`src/rtl/gerador_palavras.sv`:
```
// gerador_palavras: command-driven burst word generator.
// A 4-bit command starts a burst of 1..4 parity-protected words, each handed
// to the consumer with a valid/ack handshake. Words are separated by a
// one-cycle gap. A consumer that stalls for 16 cycles aborts the burst.
module gerador_palavras (
  input  logic       clock,
  input  logic       reset,
  input  logic [3:0] cmd,
  input  logic       cmd_valid,
  output logic       cmd_ready,
  output logic       b8,
  output logic       b7,
  output logic       b6,
  output logic       b5,
  output logic       b4,
  output logic       b3,
  output logic       b2,
  output logic       b1,
  output logic       word_valid,
  input  logic       ack,
  output logic       done,
  output logic       timeout_err,
  output logic [7:0] words_sent
);

  typedef enum logic [2:0] {IDLE, SEND, GAP, DONE, ERR} state_t;

  state_t     state, state_nxt;
  logic [3:0] cmd_q;      // command latched at acceptance
  logic [1:0] k;          // index of the word being sent
  logic [3:0] wait_cnt;   // SEND cycles spent without ack
  logic       accept;
  logic       last;
  logic       timeout;
  logic [7:0] word;

  assign accept  = cmd_valid && (state == IDLE);
  assign last    = (k == cmd_q[1:0]);
  // ack on the 16th cycle takes priority over the timeout
  assign timeout = (state == SEND) && !ack && (wait_cnt == 4'hF);

  // state register
  always_ff @(posedge clock or posedge reset) begin
    if (reset) state <= IDLE;
    else       state <= state_nxt;
  end

  // next-state logic
  always_comb begin
    state_nxt = state;
    case (state)
      IDLE: if (cmd_valid) state_nxt = SEND;
      SEND: begin
        if (ack)                    state_nxt = last ? DONE : GAP;
        else if (wait_cnt == 4'hF)  state_nxt = ERR;
      end
      GAP:     state_nxt = SEND;
      DONE:    state_nxt = IDLE;
      ERR:     state_nxt = IDLE;
      default: state_nxt = IDLE;
    endcase
  end

  // burst datapath: latched command, word index, stall counter, flags
  always_ff @(posedge clock or posedge reset) begin
    if (reset) begin
      cmd_q       <= 4'd0;
      k           <= 2'd0;
      wait_cnt    <= 4'd0;
      timeout_err <= 1'b0;
      words_sent  <= 8'd0;
    end else begin
      if (accept) begin
        cmd_q       <= cmd;
        k           <= 2'd0;
        timeout_err <= 1'b0;
      end
      if (timeout)                 timeout_err <= 1'b1;
      if (state == GAP)            k           <= k + 2'd1;
      if ((state == SEND) && ack)  words_sent  <= words_sent + 8'd1;
      // counter is zero on every entry to SEND since it is held clear elsewhere
      if (state != SEND)           wait_cnt    <= 4'd0;
      else if (!ack)               wait_cnt    <= wait_cnt + 4'd1;
    end
  end

  // word format: first-word flag, index, even parity bit, command
  always_comb begin
    word       = 8'd0;
    word[7]    = (k == 2'd0);
    word[6:5]  = k;
    word[3:0]  = cmd_q;
    word[4]    = word[7] ^ word[6] ^ word[5] ^ (^cmd_q);
    if (state != SEND) word = 8'd0;
  end

  assign cmd_ready  = (state == IDLE);
  assign word_valid = (state == SEND);
  assign done       = (state == DONE);
  assign {b8, b7, b6, b5, b4, b3, b2, b1} = word;

endmodule
```
`config.mk`:
```
export PLATFORM = asap7
export DESIGN_NAME = gerador_palavras
export DESIGN_NICKNAME = d
export VERILOG_FILES = /design/src/rtl/gerador_palavras.sv
export SDC_FILE = /design/constraint.sdc
export NUM_CORES = 1
export LEC_CHECK = 0
export BUFFER_PORTS_ARGS = -buffer_cell BUFx2_ASAP7_75t_R
export CORE_MARGIN = 1.2
export CORE_UTILIZATION = 23
export CORNER = TC
export CTS_CLUSTER_SIZE = 30
export DETAILED_ROUTE_END_ITERATION = 12
export SLEW_MARGIN = 40
export SYNTH_ARGS = -nofsm -noshare
export SYNTH_HDL_FRONTEND = slang
export SYNTH_SLANG_ARGS = --single-unit
```
`constraint.sdc`:
```
# times in ps, capacitances in fF
create_clock -name clock -period 543 [get_ports clock]
set_input_delay 108.6 -clock clock [delete_from_list [all_inputs] [get_ports clock]]
set_output_delay 108.6 -clock clock [all_outputs]
set_load 5 [all_outputs]
```
==> run metrics, run 1 <==
status=complete, no violations; full die area=123 um2; Setup crit end kind=output port; H-tree depth=1; CP Data Arrival Time=286 ps; DRC=0; row count=31; Vias=1109; Synth area leader=DFFASRHQNx1; Post-CTS Setup Repair Bufs=0; final core occ=30.3%; share of cells above drive strength 1=37.0%; Starting Density=24.1%; post-synth design cell area=17.3 um2; P per Cell Area=13000 mW/mm2; Worst Slack Setup Final=149 ps; yosys warns=1; fin crit share=72.6%; first-pass GRT wire length=483 um; f_max=2540 MHz; routed wire length=305 um; Synth Register Bits=22; Layout fillers=356; Leak=13.2 nW; setup_tns=0 ps; Hold Worst Slack=63.9 ps; CP Max Fanout=11; Wirelength per Cell=1.36 um; sequential fraction of the synthesis area=48.2%; placed insts=220; Worst slew margin=70.2%; RSZ-0062 raised after global routing=no; Clock Sinks=22; post-synthesis compound-gate area fraction=9.69%; critical path type=reg2out; xor and xnor fraction of the mapped netlist area=12.2%; Synth Instances=116; Worst setup endpoint=b7; Simple-Gate Fraction of Synth Area=21.6%; area grow syn2layout=25.8%; largest family of logic cells by synthesized area=simple AND/OR/NAND/NOR gates; crit path launch=state[2]; Antenna Nets Post-Route=0; Ports=28; largest buffer count on any clock path=2; R2R cell count=5; area occupied by multi-input gates=7.52 um2; Placer Congestion=0.544; Tightest Pin Transition=95.3 ps; R2R Setup Slk=286 ps; core area=71.9 um2; Synth area leaders=DFFASRHQNx1 48%, XNOR2x2 5.6%, XOR2x2 4.6%; adder-cell area share of the yosys netlist=0%; Die Wd=11.1 um; worst reg2reg path endpoint=words_sent[0]; Pwr Total=283 uW; max-cap violation count=0; total gr overflow=0; largest net degree at the start of global routing=23; ANT cells=0; CTS tree=done; vias in the first global route=1051; cell area after layout=21.8 um2; required time of the critical path=434 ps; pre-CTS WS=210 ps; Post-synth top flop=DFFASRHQNx1; register area=8.34 um2; Final setup viols=0; DR iter-0 viols=2; Die Height=11.1 um; post-CTS sizing=0; Synth async-reset ratio=100%; placed cell areas=21.4 um2; synth cell count leaders=22 x DFFASRHQNx1, 16 x INVx1, 8 x NAND2x1, 7 x AND2x2, 7 x NOR2x1; Via density=4.95; clk_skew=4.88 ps; Post-DP HPWL=238 um; worst skew pair latency=48 ps; Worst Hold Class=reg2reg; global-route usage over all layers=3.12%; non-filler cells, final=224; Peak supply drop=1990 uV; launching element type of the critical path=flip-flop; clock root cell=BUFx2; post-synth top area share=48.2%; count leader, synth=DFFASRHQNx1; origin of the critical flop-to-flop path=state[2]; CTS Hold Bufs=0; fin crit period=394 ps; drt pass-1 iters=4; Final Hold Fails=0; # port buffers=27; Slew Limit Fails=0; clock slew at reported path FFs=40 ps; Num CTS Buffers=3; fin nets=171; Avg Inst Size Synth=0.149 um2; synth unique cells=26
==> sequential cells by signal, indices dropped and copies added, names as in the netlist <==
register,flops
cmd_q,4
k,2
state,3
timeout_err,1
wait_cnt,4
words_sent,8
==> worst min-delay path by stage <==
| stage | start | endpoint | slack, ps | cells past startpoint |
|---|---|---|---|---|
| floorplan | wait_cnt[2] | wait_cnt[2] | 68 | 2 |
| global placement | words_sent[7] | words_sent[7] | 66 | 2 |
| detailed placement | words_sent[7] | words_sent[7] | 66 | 2 |
| CTS | words_sent[7] | words_sent[7] | 64 | 2 |
| global route | words_sent[7] | words_sent[7] | 66 | 2 |
| finish | words_sent[7] | words_sent[7] | 64 | 2 |
==> placed cells by master (no fill, tap or decap), drive strengths merged <==
cell type	instances
AND2	8
AO22	1
OAI21	4
OR3	5
OR4	2
XOR2	5
TIEHI	22
AND3	6
NAND2	8
INV	17
AND4	2
NOR2	7
AO32	1
XNOR2	8
OA21	6
BUF	31
OR2	2
DFFASRHQN	22
OR5	1
AO21	4
==> routing by layer <==
layer | up-vias | part of all wire, % | wire length (um) | track usage, %
M7 | - | 0 | 0 | 0
M6 | 0 | 0 | 0 | 0
M5 | 0 | 5.2 | 16 | 1.86
M4 | 12 | 7.9 | 24 | 1.05
M3 | 56 | 41 | 125 | 5.23
M2 | 609 | 46 | 139 | 7.32
M1 | 432 | - | - | -
==> critical path, cell delays in order, from the launching register on <==
cell and delay, ps:
DFFASRHQNx1 86, NAND2x1 30, OR2x2 37, INVx2 27
AND2x2 28, BUFx2 27
==> cell type report <==
cell class	instances	area share (%)
clock buffer	4	1.81
timing repair buffer	27	9.04
tap	62	8.31
multi-input combinational	70	34.6
tie	22	4.42
inverter	17	3.55
sequential	22	38.3
==> power by group <==
group          internal, mW  switching [mW]  total, mW
Sequential           0.0700          0.0252     0.0952
Combinational        0.0743          0.0872      0.161
Clock                0.0119          0.0148     0.0267
==> logic make-up (layout without fill, tap and decap cells) <==
| logic type | after synthesis | after routing |
|---|---|---|
| AND/OR/NAND/NOR | 41 | 41 |
| flip-flops | 22 | 22 |
| other | 1 | 22 |
| XOR/XNOR | 13 | 13 |
| AO/OA/AOI/OAI | 16 | 16 |
| buffers and inverters | 23 | 48 |
(Power assumes the default switching activity.)
==> inputs of run 2 (changes only) <==
- clock period: 543 -> 380 ps (I/O delays scaled with it)
==> run 2 against run 1 <==
Effect of this change: via count is 0.90% lower; hold slack worse by 24 ps; clock-buffer cell count stayed put; clock power is 40% higher; final cell count stayed put; design area stayed put; critical path type unchanged; largest power group unchanged; utilization stayed put; setup slack worse by 130 ps; register-to-register slack worse by 160 ps; flip-flop and latch count stayed put; critical path depth stayed put; sequential share of layout area stayed put.
==> run metrics, run 2 (same netlist as run 1, synthesis figures left out) <==
P per Cell Area=18600 mW/mm2 (+43%); Setup crit end kind=output port; Die Height=11.1 um (unchanged); placed insts=220 (unchanged); clk_skew=3.57 ps (-1.31 ps); post-CTS sizing=0 (unchanged); GR Layer Usage M3=5.08% (-0.15 points); share of cells above drive strength 1=37.0% (unchanged); register area=8.34 um2 (unchanged); total gr overflow=0 (unchanged); Worst slew margin=70.3% (+0.093 points); Num CTS Buffers=3 (unchanged); most common cell after layout, fill and taps aside=BUFx2; CP Data Arrival Time=285 ps (about the same); Slew Limit Fails=0 (unchanged); Clock Sinks=22 (unchanged); CP Max Fanout=11 (unchanged); Leak=13.2 nW (unchanged); M2 Use GR=8.08% (+0.76 points); global-route usage over all layers=3.19% (+0.070 points); row count=31 (unchanged); Worst setup endpoint=b7; required time of the critical path=304 ps (-130 ps); Die Wd=11.1 um (unchanged); Ports=28 (unchanged); largest net degree at the start of global routing=23 (unchanged); commonest non-fill, non-tap cells in the layout=30 x BUFx2, 22 x DFFASRHQNx1, 22 x TIEHIx1, 15 x INVx1, 8 x NAND2x1; M4 Use GR=0.980% (-0.065 points); clock slew at reported path FFs=37 ps (-3 ps); worst skew pair latency=47 ps (about the same); Largest register FFs=8 (unchanged); Placer Congestion=0.542 (-0.31%); Final setup viols=0 (unchanged); full die area=123 um2 (unchanged); Peak supply drop=2990 uV (+50%); Post-DP HPWL=243 um (+2.0%); CTS tree=done; Wirelength per Cell=1.37 um (+0.66%); core area=71.9 um2 (unchanged); cell area after layout=21.8 um2 (unchanged); Largest Register=words_sent; Layout fillers=362 (+1.7%); ANT cells=0 (unchanged); largest buffer count on any clock path=2 (unchanged); H-tree depth=1 (unchanged); Worst Hold Class=in2async; drt pass-1 iters=4 (unchanged); Worst Slack Setup Final=19.4 ps (-129 ps); DR iter-0 viols=27 (+25); area grow syn2layout=25.8% (unchanged); Antenna Nets Post-Route=0 (unchanged); Final Hold Fails=0 (unchanged); launching element type of the critical path=flip-flop; Post-CTS Setup Repair Bufs=0 (unchanged); Tightest Pin Transition=95.0 ps (-0.297 ps); critical path type=reg2out; Starting Density=24.1% (unchanged); setup_tns=0 ps (unchanged); final core occ=30.3% (unchanged); Top Usage Layer GRT=M2; max-cap violation count=0 (unchanged); biggest regs=words_sent x8, cmd_q x4, wait_cnt x4; Via density=4.91 (-0.90%); placed cell areas=21.4 um2 (unchanged); CTS Hold Bufs=0 (unchanged); origin of the critical flop-to-flop path=state[2]; R2R Setup Slk=126 ps (-161 ps); fin crit period=361 ps; status=complete, no violations; fin crit share=94.9%; f_max=2770 MHz; routed wire length=307 um (+0.66%); DRC=0 (unchanged); area occupied by multi-input gates=7.52 um2 (unchanged); Hold Worst Slack=40.0 ps (-24.0 ps); # port buffers=27 (unchanged); clock root cell=BUFx2; worst reg2reg path endpoint=words_sent[0]; vias in the first global route=1038 (-1.2%); RSZ-0062 raised after global routing=no; crit path launch=state[2]; first-pass GRT wire length=491 um (+1.7%); Vias=1099 (-0.90%); pre-CTS WS=77.5 ps (-132 ps); R2R cell count=5 (unchanged); non-filler cells, final=224 (unchanged); Pwr Total=404 uW (+43%); fin nets=171 (unchanged)
-- run 2: cell counts in the layout (fill, tap and decap cells not counted) --
No cell type changed its count.
-- run 2: final cells by class --
class,count,area share [%]
Tie cell,22,4.42
Tap cell,62,8.31
Clock buffer,4,1.81
Sequential cell,22,38.3
Multi-Input combinational cell,70,34.6
Timing Repair Buffer,27,9.04
Inverter,17,3.55
-- run 2: how the worst min path moves through the flow --
stage / end / start / depth (start not counted)
finish: words_sent[7] / reset / 2
global placement: words_sent[7] / words_sent[7] / 2
detailed placement: words_sent[7] / words_sent[7] / 2
CTS: cmd_q[1] / cmd[1] / 2
global route: cmd_q[0] / cmd[0] / 2
floorplan: wait_cnt[2] / wait_cnt[2] / 2
-- run 2: where the power goes --
part,switching [mW],total (mW),internal (mW)
Sequential,0.0360,0.136,0.100
Clock,0.0205,0.0375,0.0170
Combinational,0.125,0.231,0.106
Total,0.181,0.404,0.223
-- run 2: metal layers --
layer | part of all wire [%] | routed length [um] | vias to the layer above
M1 | - | - | 431
M2 | 48 | 146 | 602
M3 | 40 | 122 | 54
M4 | 7.5 | 23 | 12
M5 | 4.6 | 14 | 0
M6 | 0 | 0 | 0
M7 | 0 | 0 | -
-- run 2: critical path: stages (launching register included) --
cell	delay (ps)
DFFASRHQNx1	86
NAND2x1	30
OR2x2	37
INVx2	27
AND2x2	28
BUFx2	27
==> inputs of run 3 (changes only) <==
--- a/config.mk
+++ b/config.mk
@@ -12,4 +12,5 @@
 export CTS_CLUSTER_SIZE = 30
 export DETAILED_ROUTE_END_ITERATION = 12
+export MAX_ROUTING_LAYER = M5
 export SLEW_MARGIN = 40
 export SYNTH_ARGS = -nofsm -noshare
--- a/constraint.sdc
+++ b/constraint.sdc
@@ -3,3 +3,3 @@
 set_input_delay 76 -clock clock [delete_from_list [all_inputs] [get_ports clock]]
 set_output_delay 76 -clock clock [all_outputs]
-set_load 5 [all_outputs]
+set_load 10 [all_outputs]
==> run 3 against run 2 <==
Effect of this change: critical path depth is the same; maximum frequency fell by 2.1%; flip-flop and latch count unchanged.
==> run metrics, run 3 (same netlist as run 1, synthesis figures left out) <==
clock slew at reported path FFs=40 ps (+3 ps); Die Wd=11.1 um (unchanged); Worst slew margin=70.4% (+0.10 points); biggest regs=words_sent x8, cmd_q x4, wait_cnt x4; core area=71.9 um2 (unchanged); area grow syn2layout=26.3%; Peak supply drop=3240 uV (+8.5%); vias in the first global route=1052 (+1.3%); Top Usage Layer GRT=M2; total gr overflow=0 (unchanged); Final Hold Fails=0 (unchanged); M2 Wirelength=146 um (unchanged); Post-DP HPWL=238 um (-2.0%); fin nets=172 (+0.58%); CP Max Fanout=3 (-8); H-tree depth=1 (unchanged); launching element type of the critical path=flip-flop; M4 Use GR=0.654% (-0.33 points); Antenna Nets Post-Route=0 (unchanged); worst skew pair latency=48 ps (+2 ps); Post-CTS Setup Repair Bufs=0 (unchanged); Starting Density=24.1% (unchanged); Hold Worst Slack=39.2 ps (-0.782 ps); largest net degree at the start of global routing=23 (unchanged); status=complete, no violations; worst-path cell chain=XOR2x2 -> XNOR2x2 -> OR3x1 -> AND3x1 -> BUFx2; DRC=0 (unchanged); Via density=4.91 (about the same); CP max stage cell=DFFASRHQNx1; Final setup viols=0 (unchanged); Largest Register=words_sent; clock root cell=BUFx2; CTS Hold Bufs=0 (unchanged); ANT cells=0 (unchanged); routed wl M4=18 um (-22%); Num CTS Buffers=3 (unchanged); CP Data Arrival Time=292 ps (+8 ps); required time of the critical path=304 ps (about the same); Setup crit end kind=output port; first-pass GRT wire length=496 um (+1.0%); Ports=28 (unchanged); most common cell after layout, fill and taps aside=BUFx2; P per Cell Area=21300 mW/mm2 (+15%); setup_tns=0 ps (unchanged); Largest register FFs=8 (unchanged); RSZ-0062 raised after global routing=no; clk_skew=4.31 ps (+0.731 ps); Placer Congestion=0.594 (+9.5%); routed wire length=304 um (-0.98%); share of cells above drive strength 1=37.4% (+0.39 points); DR iter-0 viols=11 (-59%); Worst Hold Class=in2async; full die area=123 um2 (unchanged); drt pass-1 iters=3 (-1); Vias=1105 (+0.55%); largest buffer count on any clock path=2 (unchanged); max-cap violation count=0 (unchanged); GR Layer Usage M3=5.00% (-0.075 points); f_max=2720 MHz (-2.1%); Die Height=11.1 um (unchanged); Clock Sinks=22 (unchanged); CTS tree=done; critical path type=reg2out; Wirelength per Cell=1.35 um (-1.4%); fin crit share=96.9% (+2.0 points); Layout fillers=340 (-6.1%); peak per-stage delay on the critical path=80 ps (-6 ps); Slew Limit Fails=0 (unchanged); M2 Use GR=8.17% (+0.094 points); post-CTS sizing=0 (unchanged); global-route usage over all layers=4.16% (+0.98 points); # port buffers=27 (unchanged); Leak=13.4 nW (+1.6%); fin crit period=368 ps (+7.64 ps); commonest non-fill, non-tap cells in the layout=30 x BUFx2, 22 x DFFASRHQNx1, 22 x TIEHIx1, 15 x INVx1, 8 x NAND2x1; row count=31 (unchanged); routed wl M3=119 um (-2.5%); Tightest Pin Transition=94.7 ps (-0.323 ps)
==> run 3: cell count changes in the layout (fill, tap and decap cells not counted) <==
cell   previous run  this run
BUFx3             0         1
==> run 3: critical path: cells and delay by family, from the launching register on <==
kind | cells | cell delay, ps
xor gates and xnor gates | 2 | 80
DFF | 1 | 80
and+or+nand+nor | 2 | 47
buffers and inverters | 1 | 35
==> run 3: metrics by stage <==
| stage | cells | utilization (%) | cell area [um2] | worst slack, ps | power, mW |
|---|---|---|---|---|---|
| floorplan | 137 | - | 18.2 | 64.0 | 0.393 |
| global placement | 220 | 29.7 | 21.4 | 71.4 | 0.432 |
| detailed placement | 220 | 29.7 | 21.4 | 70.4 | 0.433 |
| global route | 225 | 30.4 | 21.9 | 2.01 | 0.484 |
| finish | 225 | 30.4 | 21.9 | 11.8 | 0.465 |
| CTS | 224 | 30.3 | 21.8 | 7.01 | 0.470 |
==> run 3: power by group <==
group | switching [mW] | internal [mW] | leakage [nW] | total, mW
registers | 0.0353 | 0.100 | 3.71 | 0.135
logic | 0.185 | 0.107 | 9.28 | 0.291
clock network | 0.0216 | 0.0170 | 0.443 | 0.0386
total | 0.242 | 0.224 | 13.4 | 0.465
==> run 3: metal layers <==
layer	vias up	part of all wire [%]
M6	0	0
M4	13	5.9
M5	0	6.3
M3	49	39
M7	-	0
M1	433	-
M2	610	48
==> run 3: path summary, 6_finish.rpt <==
path / start / end / slack [ps] / cells past startpoint
worst min-delay path: reset / cmd_q[0] / 39 / 2
worst min register to register: words_sent[7] / words_sent[7] / 64 / 2
worst max register to register: state[2] / words_sent[0] / 132 / 5
max in group asynchronous: reset / words_sent[7] / 314 / 2
min in group clock: cmd[3] / cmd_q[3] / 40 / 2
worst max-delay path: cmd_q[3] / b5 / 12 / 5
==> run 3: area by class of cell <==
cell class / instances / area, um2 / area share, %
Inverter: 17 / 0.773 / 3.54
Tie cell: 22 / 0.962 / 4.40
Clock buffer: 4 / 0.394 / 1.80
Timing Repair Buffer: 28 / 2.06 / 9.41
Multi-Input combinational cell: 70 / 7.52 / 34.4
Sequential cell: 22 / 8.34 / 38.2
Tap cell: 62 / 1.81 / 8.27
